The PDK used here is IHP SG13G2 with a modified .lib file: the timing, capacitance and power values were changed, while the .lef, .gds and wire RC files are unchanged. All results below are for the modified .lib, and differ from what the original PDK gives.

<file path="src/rtl/noc_pkg.sv">
// noc_pkg: shared flit geometry, header codes and checker state encoding
package noc_pkg;
  localparam int WD = 40;
  localparam int HDR_W = 4;
  localparam logic [HDR_W-1:0] HDR_X = 4'b0100;
  localparam logic [HDR_W-1:0] HDR_Y = 4'b1000;
  localparam logic [HDR_W-1:0] HDR_LOCAL = 4'b0010;
  typedef logic [WD-1:0] flit_t;
  typedef enum logic {DISARMED, ARMED} chk_state_t;
  function automatic flit_t mk_flit(logic [HDR_W-1:0] h, logic [WD-HDR_W-1:0] p);
    return {h, p};
  endfunction
endpackage

</file>
<file path="src/rtl/flit_sink_if.sv">
// flit_sink_if: router push channel plus consumer pop channel of a flit sink
interface flit_sink_if
  import noc_pkg::*;
#(parameter int AW = 3);
  logic wr_en;
  flit_t wdata;
  logic full;
  logic rd_en;
  flit_t rdata;
  logic rd_valid;
  logic empty;
  logic [AW:0] count;
  modport master (output wr_en, wdata, rd_en, input full, rdata, rd_valid, empty, count);
  modport slave (input wr_en, wdata, rd_en, output full, rdata, rd_valid, empty, count);
endinterface

</file>
<file path="src/rtl/sync_fifo.sv">
// sync_fifo: power-of-2 flit FIFO with registered read port and occupancy count
module sync_fifo #(
  parameter int DEPTH = 8,
  parameter int WD = 40,
  parameter int AW = $clog2(DEPTH)
) (
  input  logic clk,
  input  logic rst,
  input  logic push,
  input  logic pop,
  input  logic [WD-1:0] wdata,
  output logic [WD-1:0] rdata,
  output logic rd_valid,
  output logic [AW:0] count,
  output logic empty
);
  logic [WD-1:0] mem [DEPTH];
  logic [AW-1:0] wptr, rptr;
  always_ff @(posedge clk)
    if (push) mem[wptr] <= wdata;
  // at count==DEPTH a same-cycle push overwrites the slot being read, which still yields the old entry
  always_ff @(posedge clk or posedge rst)
    if (rst) begin
      wptr <= '0;
      rptr <= '0;
      count <= '0;
      rd_valid <= 1'b0;
      rdata <= '0;
    end else begin
      wptr <= wptr + AW'(push);
      rptr <= rptr + AW'(pop);
      count <= count + (AW+1)'(push) - (AW+1)'(pop);
      rd_valid <= pop;
      if (pop) rdata <= mem[rptr];
    end
  assign empty = count == '0;
endmodule

</file>
<file path="src/rtl/flit_sink.sv">
// flit_sink: router output endpoint buffering flits and checking header code and payload sequence
module flit_sink
  import noc_pkg::*;
#(
  parameter int WD = noc_pkg::WD,
  parameter int HDR_W = noc_pkg::HDR_W,
  parameter int DEPTH = 8,
  parameter int AW = 3,
  parameter int FULL_MARGIN = 2,
  parameter logic [HDR_W-1:0] EXP_HDR = HDR_LOCAL
) (
  input  logic clk,
  input  logic rst_n,
  flit_sink_if.slave bus,
  input  logic clr_err,
  output logic hdr_err,
  output logic seq_err,
  output logic [15:0] flit_cnt,
  output logic [7:0] drop_cnt
);
  localparam int PW = WD - HDR_W;
  localparam logic [AW:0] DEPTH_C = (AW+1)'(DEPTH);
  localparam logic [AW:0] FULL_TH = (AW+1)'(DEPTH - FULL_MARGIN);
  logic push, pop;
  logic [AW:0] cnt;
  logic [HDR_W-1:0] hdr;
  logic [PW-1:0] payload, exp_pl, exp_nx;
  chk_state_t state, state_nx;
  logic hdr_nx, seq_nx, seq_hit;
  logic [15:0] fcnt_nx;
  logic [7:0] dcnt_nx;
  assign pop = bus.rd_en && !bus.empty;
  assign push = bus.wr_en && (cnt < DEPTH_C || pop);
  assign bus.count = cnt;
  assign bus.full = cnt >= FULL_TH;
  assign hdr = bus.wdata[WD-1 -: HDR_W];
  assign payload = bus.wdata[PW-1:0];
  sync_fifo #(.DEPTH(DEPTH), .WD(WD), .AW(AW)) u_fifo (
    .clk(clk),
    .rst(rst_n),
    .push(push),
    .pop(pop),
    .wdata(bus.wdata),
    .rdata(bus.rdata),
    .rd_valid(bus.rd_valid),
    .count(cnt),
    .empty(bus.empty)
  );
  always_ff @(posedge clk or posedge rst_n)
    if (rst_n) begin
      state <= DISARMED;
      exp_pl <= '0;
      hdr_err <= 1'b0;
      seq_err <= 1'b0;
      flit_cnt <= '0;
      drop_cnt <= '0;
    end else begin
      state <= state_nx;
      exp_pl <= exp_nx;
      hdr_err <= hdr_nx;
      seq_err <= seq_nx;
      flit_cnt <= fcnt_nx;
      drop_cnt <= dcnt_nx;
    end
  // a flit arriving with clr_err is treated as the first flit after the clear
  always_comb begin
    state_nx = push ? ARMED : clr_err ? DISARMED : state;
    seq_hit = push && state == ARMED && !clr_err && payload != exp_pl;
    hdr_nx = (hdr_err && !clr_err) || (push && hdr != EXP_HDR);
    seq_nx = (seq_err && !clr_err) || seq_hit;
    exp_nx = push ? payload + PW'(1) : exp_pl;
    fcnt_nx = (clr_err ? 16'd0 : flit_cnt) + 16'(push);
    dcnt_nx = drop_cnt + 8'(bus.wr_en && !push && drop_cnt != 8'hFF);
  end
endmodule

</file>
<file path="src/flat_wrapper.sv">
// flat-port wrapper written by rule: the top's interface ports become plain ports
module flit_sink_flat import noc_pkg::*;
#(
  parameter int WD = noc_pkg::WD,
  parameter int HDR_W = noc_pkg::HDR_W,
  parameter int DEPTH = 8,
  parameter int AW = 3,
  parameter int FULL_MARGIN = 2,
  parameter logic [HDR_W-1:0] EXP_HDR = HDR_LOCAL
)
  (clk, rst_n, clr_err, hdr_err, seq_err, flit_cnt, drop_cnt, bus_wr_en, bus_wdata, bus_rd_en, bus_full, bus_rdata, bus_rd_valid, bus_empty, bus_count);
  flit_sink_if #(.AW(AW)) bus_i ();
  input  logic clk;
  input  logic rst_n;
  input  logic clr_err;
  output logic hdr_err;
  output logic seq_err;
  output logic [15:0] flit_cnt;
  output logic [7:0] drop_cnt;
  input wire logic [$bits(bus_i.wr_en)-1:0] bus_wr_en;
  input wire logic [$bits(bus_i.wdata)-1:0] bus_wdata;
  input wire logic [$bits(bus_i.rd_en)-1:0] bus_rd_en;
  output wire logic [$bits(bus_i.full)-1:0] bus_full;
  output wire logic [$bits(bus_i.rdata)-1:0] bus_rdata;
  output wire logic [$bits(bus_i.rd_valid)-1:0] bus_rd_valid;
  output wire logic [$bits(bus_i.empty)-1:0] bus_empty;
  output wire logic [$bits(bus_i.count)-1:0] bus_count;
  assign bus_i.wr_en = bus_wr_en;
  assign bus_i.wdata = bus_wdata;
  assign bus_i.rd_en = bus_rd_en;
  assign bus_full = bus_i.full;
  assign bus_rdata = bus_i.rdata;
  assign bus_rd_valid = bus_i.rd_valid;
  assign bus_empty = bus_i.empty;
  assign bus_count = bus_i.count;
  flit_sink #(.WD(WD), .HDR_W(HDR_W), .DEPTH(DEPTH), .AW(AW), .FULL_MARGIN(FULL_MARGIN), .EXP_HDR(EXP_HDR)) u_core (.clk(clk), .rst_n(rst_n), .bus(bus_i), .clr_err(clr_err), .hdr_err(hdr_err), .seq_err(seq_err), .flit_cnt(flit_cnt), .drop_cnt(drop_cnt));
endmodule
</file>
<file path="config.mk">
export PLATFORM = ihp-sg13g2
export DESIGN_NAME = flit_sink_flat
export DESIGN_NICKNAME = d
export VERILOG_FILES = /design/src/rtl/noc_pkg.sv /design/src/rtl/flit_sink_if.sv /design/src/rtl/sync_fifo.sv /design/src/rtl/flit_sink.sv /design/src/flat_wrapper.sv
export SDC_FILE = /design/constraint.sdc
export NUM_CORES = 1
export LEC_CHECK = 0
export BUFFER_PORTS_ARGS = -buffer_cell sg13g2_buf_4
export CAP_MARGIN = 20
export CORE_MARGIN = 20
export CORE_UTILIZATION = 55
export DETAILED_ROUTE_END_ITERATION = 16
export GPL_TIMING_DRIVEN = 0
export HOLD_SLACK_MARGIN = 0.15
export LIB_FILES = /design/modified/sg13g2_stdcell_typ_1p20V_25C.lib
export PLACE_DENSITY_LB_ADDON = 0.15
export SETUP_SLACK_MARGIN = 0.05
export SKIP_CTS_REPAIR_TIMING = 1
export SYNTH_ARGS = -nofsm -noshare
export SYNTH_HDL_FRONTEND = slang
export SYNTH_HIERARCHICAL = 1
export SYNTH_SLANG_ARGS = --single-unit
</file>
<file path="constraint.sdc">
create_clock -name clk -period 1.5 [get_ports clk]
set_clock_uncertainty 0.1 [all_clocks]
set_input_delay 0.225 -clock clk [delete_from_list [all_inputs] [get_ports clk]]
set_output_delay 0.225 -clock clk [all_outputs]
set_load 0.01 [all_outputs]
</file>
<file path="ihp-sg13g2_excerpts/config.mk">
# Some lines of ihp-sg13g2/config.mk
# A value set with ?= is a default, which the design's own settings replace.
export DONT_USE_CELLS += \
sg13g2_lgcp_1 \
sg13g2_sighold \
sg13g2_slgcp_1 \
sg13g2_dfrbp_2
export CORE_MARGIN ?= 17.5
export PLACE_DENSITY ?= 0.65
export MIN_ROUTING_LAYER    ?= Metal2
export MAX_ROUTING_LAYER    ?= Metal5
</file>
<file path="ihp-sg13g2_excerpts/tech.lef">
# Some lines of ihp-sg13g2/lef/sg13g2_tech.lef
LAYER Metal1
  TYPE ROUTING ;
  DIRECTION HORIZONTAL ;
  PITCH 0.42 ;
  WIDTH 0.16 ;
END Metal1
LAYER Metal2
  TYPE ROUTING ;
  DIRECTION VERTICAL ;
  PITCH 0.48 ;
  WIDTH 0.20 ;
END Metal2
LAYER Metal3
  TYPE ROUTING ;
  DIRECTION HORIZONTAL ;
  PITCH 0.42 ;
  WIDTH 0.20 ;
END Metal3
LAYER Metal4
  TYPE ROUTING ;
  DIRECTION VERTICAL ;
  PITCH 0.48 ;
  WIDTH 0.20 ;
END Metal4
LAYER Metal5
  TYPE ROUTING ;
  DIRECTION HORIZONTAL ;
  PITCH 0.42 ;
  WIDTH 0.20 ;
END Metal5
# Some lines of ihp-sg13g2/lef/sg13g2_stdcell.lef
SITE CoreSite
  CLASS CORE ;
  SIZE 0.48 BY 3.78 ;
END CoreSite
</file>
<file path="ihp-sg13g2_excerpts/setRC.tcl">
# Some lines of ihp-sg13g2/setRC.tcl
# Resistance in kohm and capacitance in pF, per um of wire. Final timing uses extracted values instead.
set_layer_rc -layer Metal2 -resistance 2.53519E-03 -capacitance 1.69121E-04
set_layer_rc -layer Metal3 -resistance 1.54329E-03 -capacitance 1.82832E-04
set_layer_rc -layer Metal4 -resistance 6.31424E-04 -capacitance 1.66454E-04
set_layer_rc -layer Metal5 -resistance 6.84051E-04 -capacitance 8.57431E-05
set_wire_rc -signal -resistance 2.07259E-03 -capacitance 1.73072E-04
set_wire_rc -clock -resistance 2.48603E-03 -capacitance 1.44812E-04
</file>
<file path="ihp-sg13g2_excerpts/modified/cells.lib">
/* modified .lib (not the original values) */
/* Excerpt of the modified library that the flow read. Cells: for some kinds of gate, the type with
   the most total area after synthesis of the first run. It also covers part of the worst setup path
   after synthesis of the first run. Some of that path's arcs have their delay table, with only the
   index points near the path's slews and loads. Where several tables fit an arc's edges, the
   slowest sets its delay; tables that set no delay on this path are left out. Further tables are
   examples, with their first few index points only. Everything else is left out. */
/* /design/modified/sg13g2_stdcell_typ_1p20V_25C.lib (modified) */
library (sg13g2_stdcell_typ_1p20V_25C) {
  delay_model : table_lookup;
  capacitive_load_unit (1,pf);
  leakage_power_unit : "1pW";
  time_unit : "1ns";
  voltage_unit : "1V";
  nom_voltage : 1.2;
  power_lut_template (POWER_7x7ds1) {
    variable_1 : input_transition_time;
    variable_2 : total_output_net_capacitance;
  }
  lu_table_template (TIMING_DELAY_7x7ds1) {
    variable_1 : input_net_transition;
    variable_2 : total_output_net_capacitance;
  }
  power_lut_template (passive_POWER_7x1ds1) {
    variable_1 : input_transition_time;
  }
  cell (sg13g2_a21o_1) {
    area : 12.7008;
    pin (X) {
      direction : "output";
      function : "((A1*A2)+B1)";
      max_capacitance : 0.3;
      timing () {
        related_pin : "A2";
        timing_sense : positive_unate;
        timing_type : combinational;
        when : "!B1";
        cell_rise (TIMING_DELAY_7x7ds1) {
          index_1 ("0.0186, 0.0966, 0.174");
          index_2 ("0.001, 0.0234, 0.039");
          values ( \
            "0.0474269, 0.0869557, 0.111542", \
            "0.0660302, 0.105796, 0.130381", \
            "0.0796158, 0.119995, 0.144621" \
          );
        }
      }
    }
    pin (A1) {
      direction : "input";
      capacitance : 0.00211971;
      rise_capacitance : 0.00211378;
      fall_capacitance : 0.00212565;
    }
    pin (A2) {
      direction : "input";
      capacitance : 0.00218973;
      rise_capacitance : 0.00222408;
      fall_capacitance : 0.00215536;
    }
    pin (B1) {
      direction : "input";
      capacitance : 0.00205267;
      rise_capacitance : 0.00210285;
      fall_capacitance : 0.0020025;
    }
  }
  cell (sg13g2_a21oi_1) {
    area : 9.072;
    cell_leakage_power : 111.043;
    pin (Y) {
      direction : "output";
      function : "!((A1*A2)+B1)";
      max_capacitance : 0.3;
    }
    pin (A1) {
      direction : "input";
      capacitance : 0.00235086;
      rise_capacitance : 0.00232902;
      fall_capacitance : 0.0023727;
    }
    pin (A2) {
      direction : "input";
      capacitance : 0.0023786;
      rise_capacitance : 0.00241474;
      fall_capacitance : 0.00234246;
    }
    pin (B1) {
      direction : "input";
      capacitance : 0.00224507;
      rise_capacitance : 0.00230006;
      fall_capacitance : 0.00219008;
    }
  }
  cell (sg13g2_and2_1) {
    area : 9.072;
    cell_leakage_power : 104.584;
    pin (X) {
      direction : "output";
      function : "(A*B)";
      max_capacitance : 0.3;
      timing () {
        related_pin : "A";
        timing_sense : positive_unate;
        timing_type : combinational;
        cell_rise (TIMING_DELAY_7x7ds1) {
          index_1 ("0.0186, 0.0966");
          index_2 ("0.001, 0.0234");
          values ( \
            "0.0338117, 0.0688918", \
            "0.0502285, 0.085805" \
          );
        }
      }
    }
    pin (A) {
      direction : "input";
      capacitance : 0.00246628;
      rise_capacitance : 0.00246804;
      fall_capacitance : 0.00246452;
    }
    pin (B) {
      direction : "input";
      capacitance : 0.00246004;
      rise_capacitance : 0.00251181;
      fall_capacitance : 0.00240826;
    }
  }
  cell (sg13g2_buf_8) {
    area : 23.5872;
    cell_leakage_power : 782.74;
    pin (X) {
      direction : "output";
      function : "A";
      max_capacitance : 2.4;
      timing () {
        related_pin : "A";
        timing_sense : positive_unate;
        timing_type : combinational;
        cell_rise (TIMING_DELAY_7x7ds1) {
          index_1 ("0.0186, 0.0966");
          index_2 ("0.001, 0.1872");
          values ( \
            "0.054753, 0.126137", \
            "0.0918049, 0.164341" \
          );
        }
      }
    }
    pin (A) {
      direction : "input";
      capacitance : 0.00976499;
      rise_capacitance : 0.00992809;
      fall_capacitance : 0.0096019;
    }
  }
  cell (sg13g2_dfrbpq_1) {
    area : 48.9888;
    cell_leakage_power : 418.623;
    pin (Q) {
      direction : "output";
      function : "IQ";
      max_capacitance : 0.3;
      timing () {
        related_pin : "CLK";
        timing_sense : non_unate;
        timing_type : rising_edge;
        cell_fall (TIMING_DELAY_7x7ds1) {
          index_1 ("0.0186, 0.0966");
          index_2 ("0.0234, 0.039");
          values ( \
            "0.171477, 0.199859", \
            "0.202419, 0.230914" \
          );
        }
      }
    }
    pin (CLK) {
      direction : "input";
      capacitance : 0.00279738;
      rise_capacitance : 0.00299904;
      fall_capacitance : 0.0025621;
      internal_power () {
        rise_power (passive_POWER_7x1ds1) {
          index_1 ("0.0186, 0.0966");
          values ( \
            "0.00839557, 0.00810198" \
          );
        }
      }
    }
    pin (D) {
      direction : "input";
      capacitance : 0.00143382;
      rise_capacitance : 0.00142363;
      fall_capacitance : 0.00144402;
    }
    pin (RESET_B) {
      direction : "input";
      capacitance : 0.00513753;
      rise_capacitance : 0.00514756;
      fall_capacitance : 0.00512916;
    }
    ff (IQ,IQN) {
      clear : "RESET_B'";
      clocked_on : "CLK";
      next_state : "D";
    }
  }
  cell (sg13g2_inv_1) {
    area : 5.4432;
    cell_leakage_power : 37.1719;
    pin (Y) {
      direction : "output";
      function : "!(A)";
      max_capacitance : 0.3;
    }
    pin (A) {
      direction : "input";
      capacitance : 0.00335492;
      rise_capacitance : 0.00341546;
      fall_capacitance : 0.00329438;
    }
  }
  cell (sg13g2_inv_2) {
    area : 7.2576;
    pin (Y) {
      direction : "output";
      function : "!(A)";
      max_capacitance : 0.6;
      timing () {
        related_pin : "A";
        timing_sense : negative_unate;
        timing_type : combinational;
        cell_fall (TIMING_DELAY_7x7ds1) {
          index_1 ("0.0186, 0.0966");
          index_2 ("0.001, 0.0468, 0.078");
          values ( \
            "0.0167837, 0.0695169, 0.102971", \
            "0.0331916, 0.113732, 0.150389" \
          );
        }
      }
    }
    pin (A) {
      direction : "input";
      capacitance : 0.00663961;
      rise_capacitance : 0.00675839;
      fall_capacitance : 0.00652082;
    }
  }
  cell (sg13g2_mux2_1) {
    area : 18.144;
    cell_leakage_power : 268.51;
    pin (X) {
      direction : "output";
      function : "(!S*A0)+(S*A1)";
      max_capacitance : 0.3;
      timing () {
        related_pin : "S";
        timing_sense : negative_unate;
        timing_type : combinational;
        when : "(A0 * !A1)";
        cell_fall (TIMING_DELAY_7x7ds1) {
          index_1 ("0.0186, 0.0966");
          index_2 ("0.001, 0.0234");
          values ( \
            "0.0928667, 0.137138", \
            "0.115235, 0.159458" \
          );
        }
      }
      internal_power () {
        related_pin : "S";
        rise_power (POWER_7x7ds1) {
          index_1 ("0.0186, 0.0966, 0.174");
          index_2 ("0.001, 0.0234, 0.039");
          values ( \
            "0.00726142, 0.0075659, 0.0075879", \
            "0.00718834, 0.00747738, 0.0075241", \
            "0.00716338, 0.00739578, 0.00744506" \
          );
        }
      }
    }
    pin (A0) {
      direction : "input";
      capacitance : 0.00328105;
      rise_capacitance : 0.00333115;
      fall_capacitance : 0.00323093;
    }
    pin (A1) {
      direction : "input";
      capacitance : 0.00340384;
      rise_capacitance : 0.00345374;
      fall_capacitance : 0.00335394;
    }
    pin (S) {
      direction : "input";
      capacitance : 0.00595937;
      rise_capacitance : 0.00601398;
      fall_capacitance : 0.00590476;
    }
  }
  cell (sg13g2_nand2_1) {
    area : 7.2576;
    cell_leakage_power : 80.4331;
    pin (Y) {
      direction : "output";
      function : "!(A*B)";
      max_capacitance : 0.3;
    }
    pin (A) {
      direction : "input";
      capacitance : 0.00349198;
      rise_capacitance : 0.00354244;
      fall_capacitance : 0.00344151;
    }
    pin (B) {
      direction : "input";
      capacitance : 0.00360353;
      rise_capacitance : 0.0037462;
      fall_capacitance : 0.00346084;
    }
  }
  cell (sg13g2_nand2_2) {
    area : 10.8864;
    pin (Y) {
      direction : "output";
      function : "!(A*B)";
      max_capacitance : 0.6;
      timing () {
        related_pin : "A";
        timing_sense : negative_unate;
        timing_type : combinational;
        cell_rise (TIMING_DELAY_7x7ds1) {
          index_1 ("0.0186, 0.0966, 0.174");
          index_2 ("0.001, 0.0468");
          values ( \
            "0.015538, 0.0658868", \
            "0.0296186, 0.0983075", \
            "0.0364221, 0.123852" \
          );
        }
      }
    }
    pin (A) {
      direction : "input";
      capacitance : 0.00676586;
      rise_capacitance : 0.00687791;
      fall_capacitance : 0.00665383;
    }
    pin (B) {
      direction : "input";
      capacitance : 0.00691289;
      rise_capacitance : 0.0072023;
      fall_capacitance : 0.00662348;
    }
  }
  cell (sg13g2_nor4_1) {
    area : 10.8864;
    cell_leakage_power : 84.7975;
    pin (Y) {
      direction : "output";
      function : "!(A+B+C+D)";
      max_capacitance : 0.3;
      timing () {
        related_pin : "A";
        timing_sense : negative_unate;
        timing_type : combinational;
        cell_rise (TIMING_DELAY_7x7ds1) {
          index_1 ("0.0186, 0.0966");
          index_2 ("0.001, 0.0234, 0.039");
          values ( \
            "0.081109, 0.267821, 0.396179", \
            "0.0988127, 0.286071, 0.414753" \
          );
        }
      }
    }
    pin (A) {
      direction : "input";
      capacitance : 0.00241927;
      rise_capacitance : 0.00239144;
      fall_capacitance : 0.00244708;
    }
    pin (B) {
      direction : "input";
      capacitance : 0.00243243;
      rise_capacitance : 0.00242503;
      fall_capacitance : 0.00243982;
    }
    pin (C) {
      direction : "input";
      capacitance : 0.00240759;
      rise_capacitance : 0.0024188;
      fall_capacitance : 0.00239637;
    }
    pin (D) {
      direction : "input";
      capacitance : 0.0022944;
      rise_capacitance : 0.00236881;
      fall_capacitance : 0.00221999;
    }
  }
  cell (sg13g2_o21ai_1) {
    area : 9.072;
    cell_leakage_power : 140.57;
    pin (Y) {
      direction : "output";
      function : "!((A1+A2)*B1)";
      max_capacitance : 0.3;
      timing () {
        related_pin : "A1";
        timing_sense : negative_unate;
        timing_type : combinational;
        cell_rise (TIMING_DELAY_7x7ds1) {
          index_1 ("0.0186, 0.0966, 0.174");
          index_2 ("0.001, 0.0234, 0.039");
          values ( \
            "0.0387681, 0.129704, 0.191971", \
            "0.055302, 0.148499, 0.21093", \
            "0.0660527, 0.164584, 0.227243" \
          );
        }
      }
    }
    pin (A1) {
      direction : "input";
      capacitance : 0.00337155;
      rise_capacitance : 0.00346418;
      fall_capacitance : 0.00327892;
    }
    pin (A2) {
      direction : "input";
      capacitance : 0.0033406;
      rise_capacitance : 0.00352754;
      fall_capacitance : 0.00315366;
    }
    pin (B1) {
      direction : "input";
      capacitance : 0.00320963;
      rise_capacitance : 0.00329962;
      fall_capacitance : 0.00311964;
    }
  }
  cell (sg13g2_or3_1) {
    area : 12.7008;
    cell_leakage_power : 120.704;
    pin (X) {
      direction : "output";
      function : "(A+B+C)";
      max_capacitance : 0.3;
      timing () {
        related_pin : "A";
        timing_sense : positive_unate;
        timing_type : combinational;
        cell_rise (TIMING_DELAY_7x7ds1) {
          index_1 ("0.0186, 0.0966, 0.174");
          index_2 ("0.001, 0.0234, 0.039");
          values ( \
            "0.0542274, 0.111045, 0.147762", \
            "0.0885713, 0.145721, 0.182403", \
            "0.111921, 0.169987, 0.206638" \
          );
        }
      }
    }
    pin (A) {
      direction : "input";
      capacitance : 0.00274988;
      rise_capacitance : 0.0027611;
      fall_capacitance : 0.00273868;
    }
    pin (B) {
      direction : "input";
      capacitance : 0.00267929;
      rise_capacitance : 0.00271824;
      fall_capacitance : 0.00264033;
    }
    pin (C) {
      direction : "input";
      capacitance : 0.00254726;
      rise_capacitance : 0.00264935;
      fall_capacitance : 0.00244519;
    }
  }
  cell (sg13g2_tiehi) {
    area : 7.2576;
    cell_leakage_power : 35.4203;
    pin (L_HI) {
      direction : "output";
      function : "1";
    }
  }
  cell (sg13g2_xor2_1) {
    area : 14.5152;
    cell_leakage_power : 105.346;
    pin (X) {
      direction : "output";
      function : "(A^B)";
      max_capacitance : 0.3;
      timing () {
        related_pin : "A";
        timing_sense : non_unate;
        timing_type : combinational;
        cell_rise (TIMING_DELAY_7x7ds1) {
          index_1 ("0.0186, 0.0966");
          index_2 ("0.001, 0.0234");
          values ( \
            "0.0481555, 0.156347", \
            "0.0716185, 0.183489" \
          );
        }
      }
      internal_power () {
        related_pin : "B";
        rise_power (POWER_7x7ds1) {
          index_1 ("0.0186, 0.0966, 0.174");
          index_2 ("0.001, 0.0234");
          values ( \
            "0.00742155, 0.00698425", \
            "0.00669373, 0.00663575", \
            "0.00653117, 0.00655329" \
          );
        }
      }
    }
    pin (A) {
      direction : "input";
      capacitance : 0.00689432;
      rise_capacitance : 0.00697638;
      fall_capacitance : 0.00681226;
    }
    pin (B) {
      direction : "input";
      capacitance : 0.00616273;
      rise_capacitance : 0.00626012;
      fall_capacitance : 0.00606534;
    }
  }
}
</file>
Results with the modified .lib:
; ---- Yosys cells after proc, flatten, opt, wreduce, memory -nomap -nowiden
; Memories as Yosys holds them, arrays and structs flattened. A register that Yosys moved wholly into a read port is not among the register bits.
; Index checks and enable logic that the tools add are counted.
[totals]
reg_bits = 74
ramBits = 320
wordCells = 46
memories = 1
[op_classes]
add_sub_neg = 7
magnitude_cmp = 2
n_eq_ne = 3
n_mux = 5
reduce_logical = 18
[mem_list]
columns = name, words, width, read_ports, rd_clocked_by_memory_dff, write_ports, line
row1 = u_core.u_fifo.mem, 8, 40, 1, 1, 1, sync_fifo.sv:17  ; logic [WD-1:0] mem [DEPTH];
[op_table]
columns = operator, n
row1 = adder 36 x 1 -> 36 bit (second input constant), 1
row2 = != test 36 bit, 1
row3 = adder 16 x 1 -> 16 bit, 1
row4 = two-way mux 16 bit, 1
row5 = logical AND 1 bit, 10
row6 = adder 8 x 1 -> 8 bit, 1
row7 = != test 8 bit (second input constant), 1
row8 = adder 3 x 1 -> 3 bit, 2
row9 = adder 4 x 1 -> 4 bit, 1
row10 = greater-or-equal comparator 4 x 3 -> 1 bit (second input constant), 1
row11 = logical NOT 4 bit, 1
row12 = < comparator 4 bit (second input constant), 1
row13 = two-way mux 1 bit, 4
row14 = != test 4 x 2 -> 1 bit (second input constant), 1
row15 = subtractor 4 x 1 -> 4 bit, 1
row16 = logical NOT 1 bit, 3
row17 = logical OR 1 bit, 3
row18 = nonzero test 2 bit, 1

; ---- Longest topological paths before layout
; Gate-level depths: netlist of the first run.
[depth]
word_depth = 9
depth_mapped = 13
mapped_depth_nobuf = 8

; ---- By module
; Netlist of the first run, hierarchy kept.
[modules_own_cells]
columns = module, instances, cells_per_inst, area_per_inst_um2
row1 = sync_fifo, 1, 1086, 31646.8
row2 = flit_sink, 1, 401, 6602.6

; ---- Worst setup path before layout of the first run
; OpenSTA, ideal clock, no wires.
[synth_timing]
kind = reg2reg
startpoint = reg u_core.u_fifo.count[0]
endpoint = mem u_core.u_fifo.mem[1][0]
setup_time_ps = 97
t_arrival_ps = 1302
t_required_ps = 1303
path_slack_ps = 1
stages_incl_launch_ff = 13
n_path_buf = 5
period_less_slack_ps = 1499
path_cell_list = dfrbpq_1 -> nor4_1 -> nand2b_1 -> a21o_1 -> buf_2 -> inv_2 -> buf_1 -> buf_16 -> nand2_2 -> nand2b_1 -> buf_4 -> buf_8 -> mux2_1
[synth_between]
elab_chain_cells = 7
[synth_lines]
columns = element, line
row1 = "start, declared", sync_fifo.sv:14  ; output logic [AW:0] count,
row2 = "start signal, assigned", sync_fifo.sv:32  ; count <= count + (AW+1)'(push) - (AW+1)'(pop);
row3 = logical NOT 4 bit, sync_fifo.sv:36  ; assign empty = count == '0;
row4 = via bus_empty, flat_wrapper.sv:26  ; output wire logic [$bits(bus_i.empty)-1:0] bus_empty;
row5 = logical NOT 1 bit, flit_sink.sv:32  ; assign pop = bus.rd_en && !bus.empty;
row6 = logical AND 1 bit, flit_sink.sv:32
row7 = logical OR 1 bit, flit_sink.sv:33  ; assign push = bus.wr_en && (cnt < DEPTH_C || pop);
row8 = logical AND 1 bit, flit_sink.sv:33
row9 = via u_core.push, flit_sink.sv:24  ; logic push, pop;
row10 = two-way mux 1 bit, sync_fifo.sv:20  ; if (push) mem[wptr] <= wdata;
row11 = two-way mux 1 bit (implied by the code), sync_fifo.sv:20
row12 = "end, declared", sync_fifo.sv:17
; The timed path passes the listed nets, and every way through them passes these cells.

; ---- Worst setup path in the final report of the first run
[layout_timing]
startpoint = in bus_wr_en
endpoint = mem u_core.u_fifo.mem[2][9]
[layout_between]
elab_chain_cells = 3
[layout_lines]
columns = element, line
row1 = "start, declared", flat_wrapper.sv:20  ; input wire logic [$bits(bus_i.wr_en)-1:0] bus_wr_en;
row2 = logical AND 1 bit, flit_sink.sv:33
row3 = via u_core.push, flit_sink.sv:24
row4 = two-way mux 1 bit, sync_fifo.sv:20
row5 = two-way mux 1 bit (implied by the code), sync_fifo.sv:20
; The timed path passes the listed nets, and every way through them passes these cells.

; ---- Use of the excerpt's cells after synthesis of the first run
[synth_cells_by_type]
columns = lib_cell, n, total_area_um2
row1 = dfrbpq_1, 434, 21261.1
row2 = mux2_1, 521, 9453.0
row3 = xor2_1, 63, 914.5
row4 = buf_8, 33, 778.4
row5 = o21ai_1, 39, 353.8
row6 = nand2_1, 45, 326.6
row7 = a21oi_1, 22, 199.6
row8 = nor4_1, 13, 141.5
row9 = or3_1, 9, 114.3
row10 = inv_1, 17, 92.5
row11 = and2_1, 10, 90.7
row12 = a21o_1, 2, 25.4
row13 = nand2_2, 2, 21.8
row14 = inv_2, 1, 7.3
row15 = tiehi, 1, 7.3
row16 = other types (20), 275, 4461.6
row17 = all cells, 1487, 38249.4

; ---- Cell delays on the worst setup path before layout of the first run
; OpenSTA, ideal clock, no wires.
[synth_launch]
kind = reg2reg
launch_clock_arrival_ns = 0.0000
[synth_arcs]
columns = lib_cell, arc, edge_in_out, input_transition_ns, load_pF, cell_delay_ns
row1 = dfrbpq_1, CLK->Q, rise->fall, 0.0000, 0.0267, 0.1701
row2 = nor4_1, A->Y, fall->rise, 0.0725, 0.0128, 0.1915
row3 = nand2b_1, A_N->Y, rise->rise, 0.1911, 0.0094, 0.1024
row4 = a21o_1, A2->X, rise->rise, 0.0420, 0.0030, 0.0566
row5 = buf_2, A->X, rise->rise, 0.0169, 0.0147, 0.0747
row6 = inv_2, A->Y, rise->fall, 0.0407, 0.0274, 0.0564
row7 = buf_1, A->X, fall->fall, 0.0488, 0.0405, 0.1561
row8 = buf_16, A->X, fall->fall, 0.1282, 0.0390, 0.1148
row9 = nand2_2, A->Y, fall->rise, 0.0268, 0.0113, 0.0288
row10 = nand2b_1, A_N->Y, rise->rise, 0.0285, 0.0044, 0.0504
row11 = buf_4, A->X, rise->rise, 0.0262, 0.0397, 0.1044
row12 = buf_8, A->X, rise->rise, 0.0550, 0.0601, 0.0949
row13 = mux2_1, S->X, rise->fall, 0.0434, 0.0014, 0.1009
[synth_capture]
t_arrival_ns = 1.3019
t_required_ns = 1.3030
path_slack_ns = 0.0011

Results with the modified .lib:
==> out/results.tsv, run 1 <==
metric	value	unit
rsz0062_at_grt	yes	
yosysSeqAreaShare	55.6	%
path_class	input pin to register	
vias	13700	
crit_path_start	bus_wr_en	
cts_tree	done	
numCtsBuffers	64	
syn_area	38200	um^2
num_rows	69	
path_cells	buf_4, dlygate4sd3_1, inv_1, a21o_2, inv_4, buf_8, buf_16, buf_16, buf_16, nor2b_2, nand2_2, nor2_2, buf_8, buf_16, buf_16, mux2_1	
end_kind	register	
whs_endpoint	u_core/flit_cnt[15]$_DFF_PP0_	
worstPathRequired	1.66	ns
rr_endpoint	u_core/u_fifo/mem[2][9]$_DFFE_PP_	
routed_wl	81700	um
core	68700	um^2
layout-drive-gt1-share	15.9	%
synthFlopType	dfrbpq_1	
place_inst	2016	
yosysUniqueCellTypes	35	
fmax	659	MHz
start_util	55.7	%
ys_ff_latch	434	
path_common_cell	buf_16	
violations	negative setup slack	
dpl.hpwl	57100	um
final-hold-violation-count	0	
synth_top_cell_area_share	55.6	%
finish.utilization	73.2	%
grt_max_degree	9	
antenna_found_initial	0	
maxSlewHeadroom	77.9	%
first_pass_iters	5	
grt_pass1_vias	13800	
io_buffers	112	
postRouteAntennaNets	0	
setup_ws	-0.0178	ns
ys_warn_count	5	
clock_latency	0.36	ns
clk_path_buf_depth	3	
diodes	0	
synth-simple-area-share	4.30	%
cp_slowest_cell	dlygate4sd3_1	
drv_fanout	0	
reg2reg_depth	15	
worst_pin_slew	0.553	ns
min-delay-start	u_core/flit_cnt[15]$_DFF_PP0_	
hold_path_class	register to register	
synthCells	1487	
drt_iter0_markers	773	
cts.root.buffer_cell	buf_8	
synth_compound_area_share	1.51	%
worstReg2RegStart	u_core/u_fifo/count[3]$_DFF_PP0_	
whs_path_depth	2	
slowest_delay	0.37	ns
synth_comb_area_leader	multiplexers	
yosys-top-cells-area	dfrbpq_1 56%, mux2_1 25%, mux4_1 4.0%	
power_density	846	nW/um^2
dieWidth	304	um
grt_pass1_wl	111000	um
wire_per_inst	36.3	um
syn_avg_cell_area	25.7	um^2
grt.total_usage	10.5	%
place_area	42900	um^2
place.gp.congestion	0.514	
cts_num_sinks	434	
start_kind	input pin	
critPathMaxFanout	8	
drcViolationCount	0	
fin_cells	2251	
path_clk_slew	0.03	ns
htree_levels	3	
tap_cells	0	
drv_cap	0	
syn_to_final_growth	31.6	%
grt-ovfl-total	0	
die_h	304	um
period_minus_slack	1.52	ns
yosys.area.top_type	dfrbpq_1	
status	complete, but fails checks	
ios	118	
setup_viol	34	
muxShareOfSynthArea	28.7	%
fin_area	50300	um^2
synthXorXnorAreaFrac	3.53	%
arrival	1.67	ns
dieArea	92200	um^2
report.final.slew_viol_count	0	
routed_via_density	6.09	
ir_drop	0.0128	V
period_share	101	%
layout.nets	2296	
reg2reg_slack	0	ns
leakagePower	1320	nW
## per-stage QoR
step / setup WS, ns / total power (W) / setup TNS, ns / hold WS, ns
2_1_floorplan: 0.0899 / 0.0282 / 0 / 0.110
3_3_place_gp: -0.686 / 0.0315 / -73.66 / 0.116
3_5_place_dp: -0.919 / 0.0323 / -252.32 / 0.119
4_1_cts: -0.929 / 0.0408 / -251.19 / -0.133
5_1_grt: -0.0733 / 0.0443 / -5.92 / 0.130
6_report: -0.0178 / 0.0426 / -0.332 / 0.137
## cell usage after synthesis, drive strengths merged, types with 2 or more instances
master    n
nor4     13
dfrbpq  434
o21ai    39
a21o      2
xor2     63
inv      18
and3      3
nor3      8
mux4     40
a21oi    22
nand3    26
nand2    47
and2     10
nor2     21
nor2b     2
xnor2    30
nand2b    6
or4       4
or3       9
buf     141
mux2    521
nand4    25
## per-layer routing
metal / share of wire, % / up-vias / global-route usage [%] / wire length (um)
Metal2: 54 / 6528 / 25.9 / 44200
Metal3: 43 / 245 / 16.9 / 35400
Metal4: 2.5 / 7 / 0.175 / 2020
Metal1: - / 6920 / - / -
Metal5: 0.034 / - / 0 / 28
## worst max path at each step
stage                     cells past startpoint  slack [ns]                                  end
after floorplan                              13        0.09    u_core/u_fifo/mem[2][0]$_DFFE_PP_
after global placement                        2       -0.69  u_core/u_fifo/rdata[32]$_DFFE_PP0P_
after detailed placement                     16       -0.92   u_core/u_fifo/mem[2][22]$_DFFE_PP_
after CTS                                    16       -0.93   u_core/u_fifo/mem[2][22]$_DFFE_PP_
after global routing                         15       -0.07    u_core/u_fifo/mem[2][9]$_DFFE_PP_
final                                        16       -0.02    u_core/u_fifo/mem[2][9]$_DFFE_PP_
## cell families (layout without fill, tap and decap cells)
kind of cell	after synthesis	count (layout)
compound gates	63	63
xor+xnor	93	93
buf+inv	159	604
flops	434	434
mux	561	561
other cells	1	320
simple gates	176	176
## power by group
part | switching [W] | internal (W) | total, W
clock | 0.00346 | 0.00491 | 0.00838
sequential | 0.00207 | 0.0175 | 0.0196
combinational | 0.00600 | 0.00863 | 0.0146
## critical path, delay by kind of cell
| family | cells | cell delay [ns] |
|---|---|---|
| buffers and inverters | 11 | 1.02 |
| AND/OR/NAND/NOR | 3 | 0.21 |
| AO/OA/AOI/OAI | 1 | 0.10 |
| multiplexers | 1 | 0.10 |
## flip-flops by register name, indices dropped and copies added, names as in the netlist
signal,count
u_core/drop_cnt,8
u_core/exp_pl,36
u_core/flit_cnt,16
u_core/hdr_err,1
u_core/seq_err,1
u_core/state,1
u_core/u_fifo/count,4
u_core/u_fifo/mem,320
u_core/u_fifo/rd_valid,1
u_core/u_fifo/rdata,40
u_core/u_fifo/rptr,3
u_core/u_fifo/wptr,3
## layout by cell type, fill, tap and decap left out, types with 2 or more instances in the layout
cell type / netlist / routed
nor3_1: 6 / 6
nand2b_2: 0 / 2
nor3_2: 2 / 2
xnor2_1: 30 / 30
nand2_1: 45 / 44
nand2_2: 2 / 3
buf_4: 17 / 130
mux4_1: 40 / 40
mux2_1: 521 / 521
dfrbpq_2: 0 / 4
or4_1: 4 / 4
inv_2: 1 / 2
buf_2: 19 / 32
and3_1: 2 / 2
buf_1: 56 / 118
buf_8: 33 / 51
dlygate4sd3_1: 0 / 129
or3_1: 9 / 9
and2_1: 10 / 10
a21oi_1: 22 / 22
buf_16: 16 / 126
tiehi: 1 / 320
nand3_1: 26 / 26
nor2_2: 2 / 2
inv_1: 17 / 15
nor2_1: 19 / 19
o21ai_1: 39 / 39
xor2_1: 63 / 63
nor4_1: 13 / 12
dfrbpq_1: 434 / 430
nand4_1: 25 / 25
nand2b_1: 6 / 4
## cell type report
cell class | instances | area (um^2)
Clock buffer | 66 | 2800
Tie cell | 320 | 2320
Multi-Input combinational cell | 893 | 14600
Fill cell | 2558 | 18400
Buffer | 139 | 2870
Inverter | 18 | 107
Timing Repair Buffer | 381 | 6390
Sequential cell | 434 | 21300
Power figures use the tool's default switching activity.
==> run 2, diff against run 1 <==
==> constraint.sdc (replaced) <==
create_clock -name clk -period 1.5 [get_ports clk]
set_clock_uncertainty 0.1 [all_clocks]
set_input_delay 0.075 -clock clk [delete_from_list [all_inputs] [get_ports clk]]
set_output_delay 0.075 -clock clk [all_outputs]
set_load 0.01 [all_outputs]
Results with the modified .lib:
==> run 2 against run 1 <==
  * The flow finishes with violations (negative hold slack, negative setup slack)
  * Hold slack got worse by 0.30 ns
  * Non-clock buffer count fell by 42
  * Sequential share of layout area rose by 1.4 points
  * Total power fell by 1.8%
  * Design area fell by 3.1%
  * Setup slack got worse by 0.020 ns
  * Critical path depth rose by 1
  * Clock-buffer cell count did not move
  * Clock power barely moved
  * Sequential cell count did not move
  * First-iteration DRC count fell by 25%
  * Die area did not move
  * Critical path type is now register to register
  * Largest cell class unchanged
==> out/results.tsv, run 2 (same netlist as run 1, synthesis figures left out) <==
metric	value	unit
final-seq-area	21300	um^2
critPathMaxFanout	4	
mostFrequentLayoutCell	mux2_1	
fill_cells	2738	
clock_latency	0.36	ns
status	complete, but fails checks	
cts_num_sinks	434	
violations	negative hold slack, negative setup slack	
place.gp.congestion	0.517	
cts.root.buffer_cell	buf_8	
final-hold-violation-count	1	
start_util	55.7	%
numCtsBuffers	64	
regMostFlops	u_core/u_fifo/mem	
pwr-share-seq	46.7	%
clkPwrFrac	20.0	%
tap_cells	0	
dieArea	92200	um^2
maxSlewHeadroom	78.7	%
p_sw	0.0112	W
period_share	103	%
holdWs	-0.168	ns
setup_viol	1	
dpl.hpwl	57200	um
wire_per_inst	35.4	um
cts_tree	done	
hold_path_class	input pin to register	
whs_path_depth	4	
grt-ovfl-total	0	
leakagePower	1320	nW
drcViolationCount	0	
syn_to_final_growth	27.5	%
path_clk_slew	0.03	ns
routed_wl	78300	um
vias	13300	
first_pass_iters	4	
diodes	0	
multi_input_area	14600	um^2
fmax	650	MHz
power_density	857	nW/um^2
swShare	26.9	%
routed_via_density	6.02	
antenna_found_initial	0	
drv_fanout	0	
ir_drop	0.0117	V
end_kind	register	
report.final.slew_viol_count	0	
setup_ws	-0.0380	ns
layout-drive-gt1-share	15.4	%
clk_path_buf_depth	3	
final_cell_mix	521 x mux2_1, 430 x dfrbpq_1, 320 x tiehi, 129 x buf_4, 120 x buf_1	
rsz0062_at_grt	yes	
grt_pass1_wl	110000	um
worst_pin_slew	0.534	ns
grt.total_usage	10.5	%
drv_cap	0	
start_kind	register	
combPwrFrac	33.4	%
place_area	42900	um^2
grt_pass1_vias	13800	
largest_reg_flops	320	
internal-power	0.0306	W
period_minus_slack	1.54	ns
num_rows	69	
htree_levels	3	
fin_area	48800	um^2
ios	118	
reg2reg_depth	17	
postRouteAntennaNets	0	
path_class	register to register	
arrival	1.70	ns
dieWidth	304	um
drt_iter0_markers	582	
core	68700	um^2
die_h	304	um
top_regs	u_core/u_fifo/mem: 320 flops, u_core/u_fifo/rdata: 40 flops, u_core/exp_pl: 36 flops	
layout.nets	2254	
worstPathRequired	1.66	ns
io_buffers	112	
grt_max_degree	9	
run 2: changes by cell type in the layout (fill, tap and decap cells not counted):
cell / previous run / this run
buf_1: 118 / 120
buf_16: 126 / 94
buf_2: 32 / 36
buf_4: 130 / 129
buf_8: 51 / 65
dlygate4sd3_1: 129 / 100
inv_1: 15 / 17
inv_2: 2 / 0
nand2b_1: 4 / 5
nand2b_2: 2 / 1
run 2: worst max-delay path, stage by stage (launching register included):
cell and delay, ns:
dfrbpq_2 0.16, nor4_2 0.12, nand2b_2 0.10, a21o_2 0.09, inv_4 0.03, buf_1 0.06, buf_1 0.07, buf_1 0.08
buf_1 0.07, buf_1 0.07, buf_1 0.07, buf_1 0.07, buf_1 0.08, buf_1 0.08, buf_1 0.07, and2_1 0.04
o21ai_1 0.03, nand3_1 0.06
run 2: layer usage:
metal / vias up / GRT usage [%] / wire (um)
Metal1: 6817 / - / -
Metal2: 6287 / 25.5 / 42600
Metal3: 204 / 17.0 / 34300
Metal4: 0 / 0.350 / 1480
Metal5: - / 0 / 0
run 2: cell type report:
| type | count | area share, % |
|---|---|---|
| flip-flops and latches | 434 | 43.6 |
| plain buffers | 139 | 5.25 |
| clock buffers | 66 | 5.74 |
| multi-input cells | 893 | 29.9 |
| tie cells | 320 | 4.76 |
| inverters | 18 | 0.212 |
| repair buffers | 339 | 10.5 |
run 2: power by group through the flow:
stage | Combinational, W | Sequential (W) | Clock [W]
detailed placement | 0.0127 | 0.0196 | 0
finish | 0.0139 | 0.0195 | 0.00835
global placement | 0.0120 | 0.0195 | 0
CTS | 0.0128 | 0.0196 | 0.00841
global route | 0.0149 | 0.0199 | 0.00879
floorplan | 0.00913 | 0.0191 | 0
run 2: path summary, 6_finish.rpt:
kind / from / to / slack (ns)
max: u_core/u_fifo/count[3]$_DFF_PP0_ / u_core/exp_pl[35]$_DFFE_PP0P_ / -0.04
min: bus_wdata[35] / u_core/exp_pl[35]$_DFFE_PP0P_ / -0.17
max reg2reg: u_core/u_fifo/count[3]$_DFF_PP0_ / u_core/exp_pl[35]$_DFFE_PP0P_ / -0.04
min reg2reg: u_core/exp_pl[18]$_DFFE_PP0P_ / u_core/exp_pl[18]$_DFFE_PP0P_ / 0.13
max in group asynchronous: rst_n / u_core/exp_pl[19]$_DFFE_PP0P_ / 0.28
min in group asynchronous: rst_n / u_core/u_fifo/rdata[35]$_DFFE_PP0P_ / 0.31
run 2: through the flow:
stage	util [%]	setup WS, ns	total power (W)	instances	TNS [ns]
floorplan	-	0.0899	0.0282	1806	0
global placement	61.4	-0.508	0.0315	1918	-85.73
detailed placement	62.4	-0.892	0.0323	2015	-241.97
CTS	66.5	-0.911	0.0408	2081	-247.19
global route	71.0	-0.104	0.0436	2209	-0.104
finish	71.0	-0.0380	0.0418	2209	-0.0380
==> run 3, diff against run 2 <==
--- a/config.mk
+++ b/config.mk
@@ -5,8 +5,10 @@
 export SDC_FILE = /design/constraint.sdc
 export NUM_CORES = 1
 export LEC_CHECK = 0
+export ABC_AREA = 1
 export BUFFER_PORTS_ARGS = -buffer_cell sg13g2_buf_4
 export CAP_MARGIN = 20
+export CORE_ASPECT_RATIO = 0.5
 export CORE_MARGIN = 20
 export CORE_UTILIZATION = 55
 export DETAILED_ROUTE_END_ITERATION = 16
@@ -16,6 +18,7 @@
 export PLACE_DENSITY_LB_ADDON = 0.15
 export SETUP_SLACK_MARGIN = 0.05
 export SKIP_CTS_REPAIR_TIMING = 1
+export SLEW_MARGIN = 20
 export SYNTH_ARGS = -nofsm -noshare
 export SYNTH_HDL_FRONTEND = slang
 export SYNTH_HIERARCHICAL = 1
Results with the modified .lib:
==> run 3 against run 2 <==
  * The run ends with negative setup slack unresolved
  * Critical path type is now input pin to register
  * Sequential power about the same
  * Wire length increased by 40%
  * Largest cell class unchanged
  * Register-to-register slack about the same
  * Critical path depth decreased by 2
  * Synthesized cell count increased by 62%
  * First-iteration DRC count increased to 2.8 times the previous value
  * Die area increased by 3.7%
  * Maximum frequency decreased by 22%
  * Clock power increased by 8.3%
==> out/results.tsv, run 3 <==
metric	value	unit
mostFrequentLayoutCell	a21oi_1	
drv_fanout	0	
tap_cells	0	
period_share	132	%
clk_path_buf_depth	3	
setup_viol	113	
yosys-top-cells-area	dfrbpq_1 54%, a21oi_1 13%, nor2_1 7.6%	
whs_path_depth	2	
period_minus_slack	1.98	ns
cts_num_sinks	434	
power_density	844	nW/um^2
fmax	506	MHz
arrival	2.08	ns
ys_top_cells_by_count	574 x a21oi_1, 434 x dfrbpq_1, 412 x nor2_1	
yosysUniqueCellTypes	35	
top_regs	u_core/u_fifo/mem: 320 flops, u_core/u_fifo/rdata: 40 flops, u_core/exp_pl: 36 flops	
layout.nets	3526	
report.power.total	0.0468	W
htree_levels	3	
regMostFlops	u_core/u_fifo/mem	
holdWs	0.124	ns
final-hold-violation-count	0	
yosysMostFrequentCell	a21oi_1	
synthCells	2405	
layout-drive-gt1-share	15.7	%
final_cell_mix	573 x a21oi_1, 430 x dfrbpq_1, 407 x nor2_1, 341 x dlygate4sd3_1, 322 x inv_1	
syn_avg_cell_area	16.3	um^2
ys_warn_count	5	
yosys.area.top_type	dfrbpq_1	
place.gp.congestion	0.519	
drcViolationCount	0	
rsz0062_at_grt	yes	
dpl.hpwl	73500	um
grt_pass1_vias	18200	
grt-ovfl-total	0	
status	complete, but fails checks	
drv_cap	0	
drt_iter0_markers	1646	
maxSlewHeadroom	85.0	%
numCtsBuffers	64	
path_clk_slew	0.03	ns
vias	21000	
core	69900	um^2
worstPathRequired	1.60	ns
dieWidth	418	um
yosysSeqAreaShare	54.2	%
violations	negative setup slack	
syn_to_final_growth	41.3	%
grt.total_usage	12.7	%
first_pass_iters	6	
largest_reg_flops	320	
routed_via_density	6.04	
diodes	0	
reg2reg_depth	20	
start_util	56.2	%
synth_top_cell_area_share	54.2	%
fill_cells	2531	
report.final.slew_viol_count	0	
syn_area	39200	um^2
dieArea	95600	um^2
ir_drop	0.0129	V
clock_latency	0.29	ns
ios	118	
die_h	229	um
cts_tree	done	
wire_per_inst	31.6	um
hold_path_class	register to register	
grt_max_degree	9	
end_kind	register	
leakagePower	1240	nW
fin_area	55500	um^2
worst_pin_slew	0.376	ns
synthFlopType	dfrbpq_1	
routed_wl	110000	um
ys_ff_latch	434	
setup_ws	-0.477	ns
dr_wl_metal4	7300	um
place_area	44500	um^2
num_rows	49	
io_buffers	117	
start_kind	input pin	
metal2_length	51700	um
cts.root.buffer_cell	buf_16	
critPathMaxFanout	5	
grt_pass1_wl	139000	um
postRouteAntennaNets	0	
path_class	input pin to register	
antenna_found_initial	0	
wl_metal3	50800	um
[run 3: cell types whose count changed after synthesis, moves of 40 or more]
cell	before	now
nor2b_1	1	57
mux4_1	40	0
mux2_1	521	0
nor2_1	19	412
a21oi_2	0	79
a21oi_1	22	574
o21ai_1	39	140
inv_1	17	323
[run 3: through the flow]
| step | setup WS (ns) | TNS, ns | cells | util, % |
|---|---|---|---|---|
| after CTS | -1.29 | -244.93 | 3072 | 67.9 |
| after floorplan | -0.184 | -0.990 | 2724 | - |
| after detailed placement | -1.28 | -246.06 | 3006 | 63.6 |
| after global routing | -0.500 | -14.14 | 3481 | 79.4 |
| after global placement | -0.661 | -147.07 | 2841 | 61.9 |
| final | -0.477 | -9.01 | 3481 | 79.4 |
[run 3: layer usage]
| layer | global-route usage, % | share of wire (%) | vias up |
|---|---|---|---|
| Metal3 | 22.9 | 46 | 1059 |
| Metal5 | 0 | 0.18 | - |
| Metal4 | 0.198 | 6.6 | 27 |
| Metal1 | - | - | 9992 |
| Metal2 | 28.1 | 47 | 9954 |
[run 3: cell families (layout without fill, tap and decap cells)]
| kind of cell | Yosys count | after routing | synth area share (%) |
|---|---|---|---|
| AO/OA/AOI/OAI | 796 | 796 | 19.5 |
| XOR/XNOR | 74 | 74 | 2.74 |
| buffers and inverters | 479 | 1236 | 11.0 |
| flip-flops | 434 | 434 | 54.2 |
| other | 1 | 320 | 0.0185 |
| AND/OR/NAND/NOR | 621 | 621 | 12.5 |
[run 3: worst max-delay path: stages]
cell and delay (ns):
buf_4 0.12, nand3_1 0.15, nor4_2 0.22, nand3_1 0.19, nor4_2 0.20, nand3_1 0.15
nor3_2 0.13, nand3_1 0.18, nor3_2 0.12, nand3_1 0.14, nor3_2 0.14, nand3_1 0.12
nor3_2 0.06, nor2_2 0.03, a21oi_1 0.03
[run 3: final cells by class]
| class | instances | area [um^2] | area share [%] |
|---|---|---|---|
| plain buffers | 150 | 2730 | 4.93 |
| clock buffers | 66 | 2990 | 5.40 |
| inverters | 329 | 1840 | 3.32 |
| multi-input cells | 1491 | 13700 | 24.8 |
| flip-flops and latches | 434 | 21300 | 38.4 |
| tie cells | 320 | 2320 | 4.19 |
| repair buffers | 691 | 10500 | 19.0 |
[run 3: report_power, final]
| part | switching [W] | internal (W) |
|---|---|---|
| sequential | 0.00188 | 0.0174 |
| clock | 0.00373 | 0.00531 |
| combinational | 0.00905 | 0.00944 |
[run 3: path summary, 6_finish.rpt]
kind                                               startpoint  slack, ns                                   to
min in group asynchronous                               rst_n       0.34   u_core/u_fifo/rdata[4]$_DFFE_PP0P_
max                                              bus_wdata[3]      -0.48        u_core/exp_pl[35]$_DFFE_PP0P_
min                        u_core/u_fifo/mem[6][37]$_DFFE_PP_       0.12   u_core/u_fifo/mem[6][37]$_DFFE_PP_
max reg2reg                  u_core/u_fifo/count[1]$_DFF_PP0_      -0.03        u_core/flit_cnt[15]$_DFF_PP0_
max in group asynchronous                               rst_n       0.20  u_core/u_fifo/rdata[11]$_DFFE_PP0P_
min reg2reg                u_core/u_fifo/mem[6][37]$_DFFE_PP_       0.12   u_core/u_fifo/mem[6][37]$_DFFE_PP_
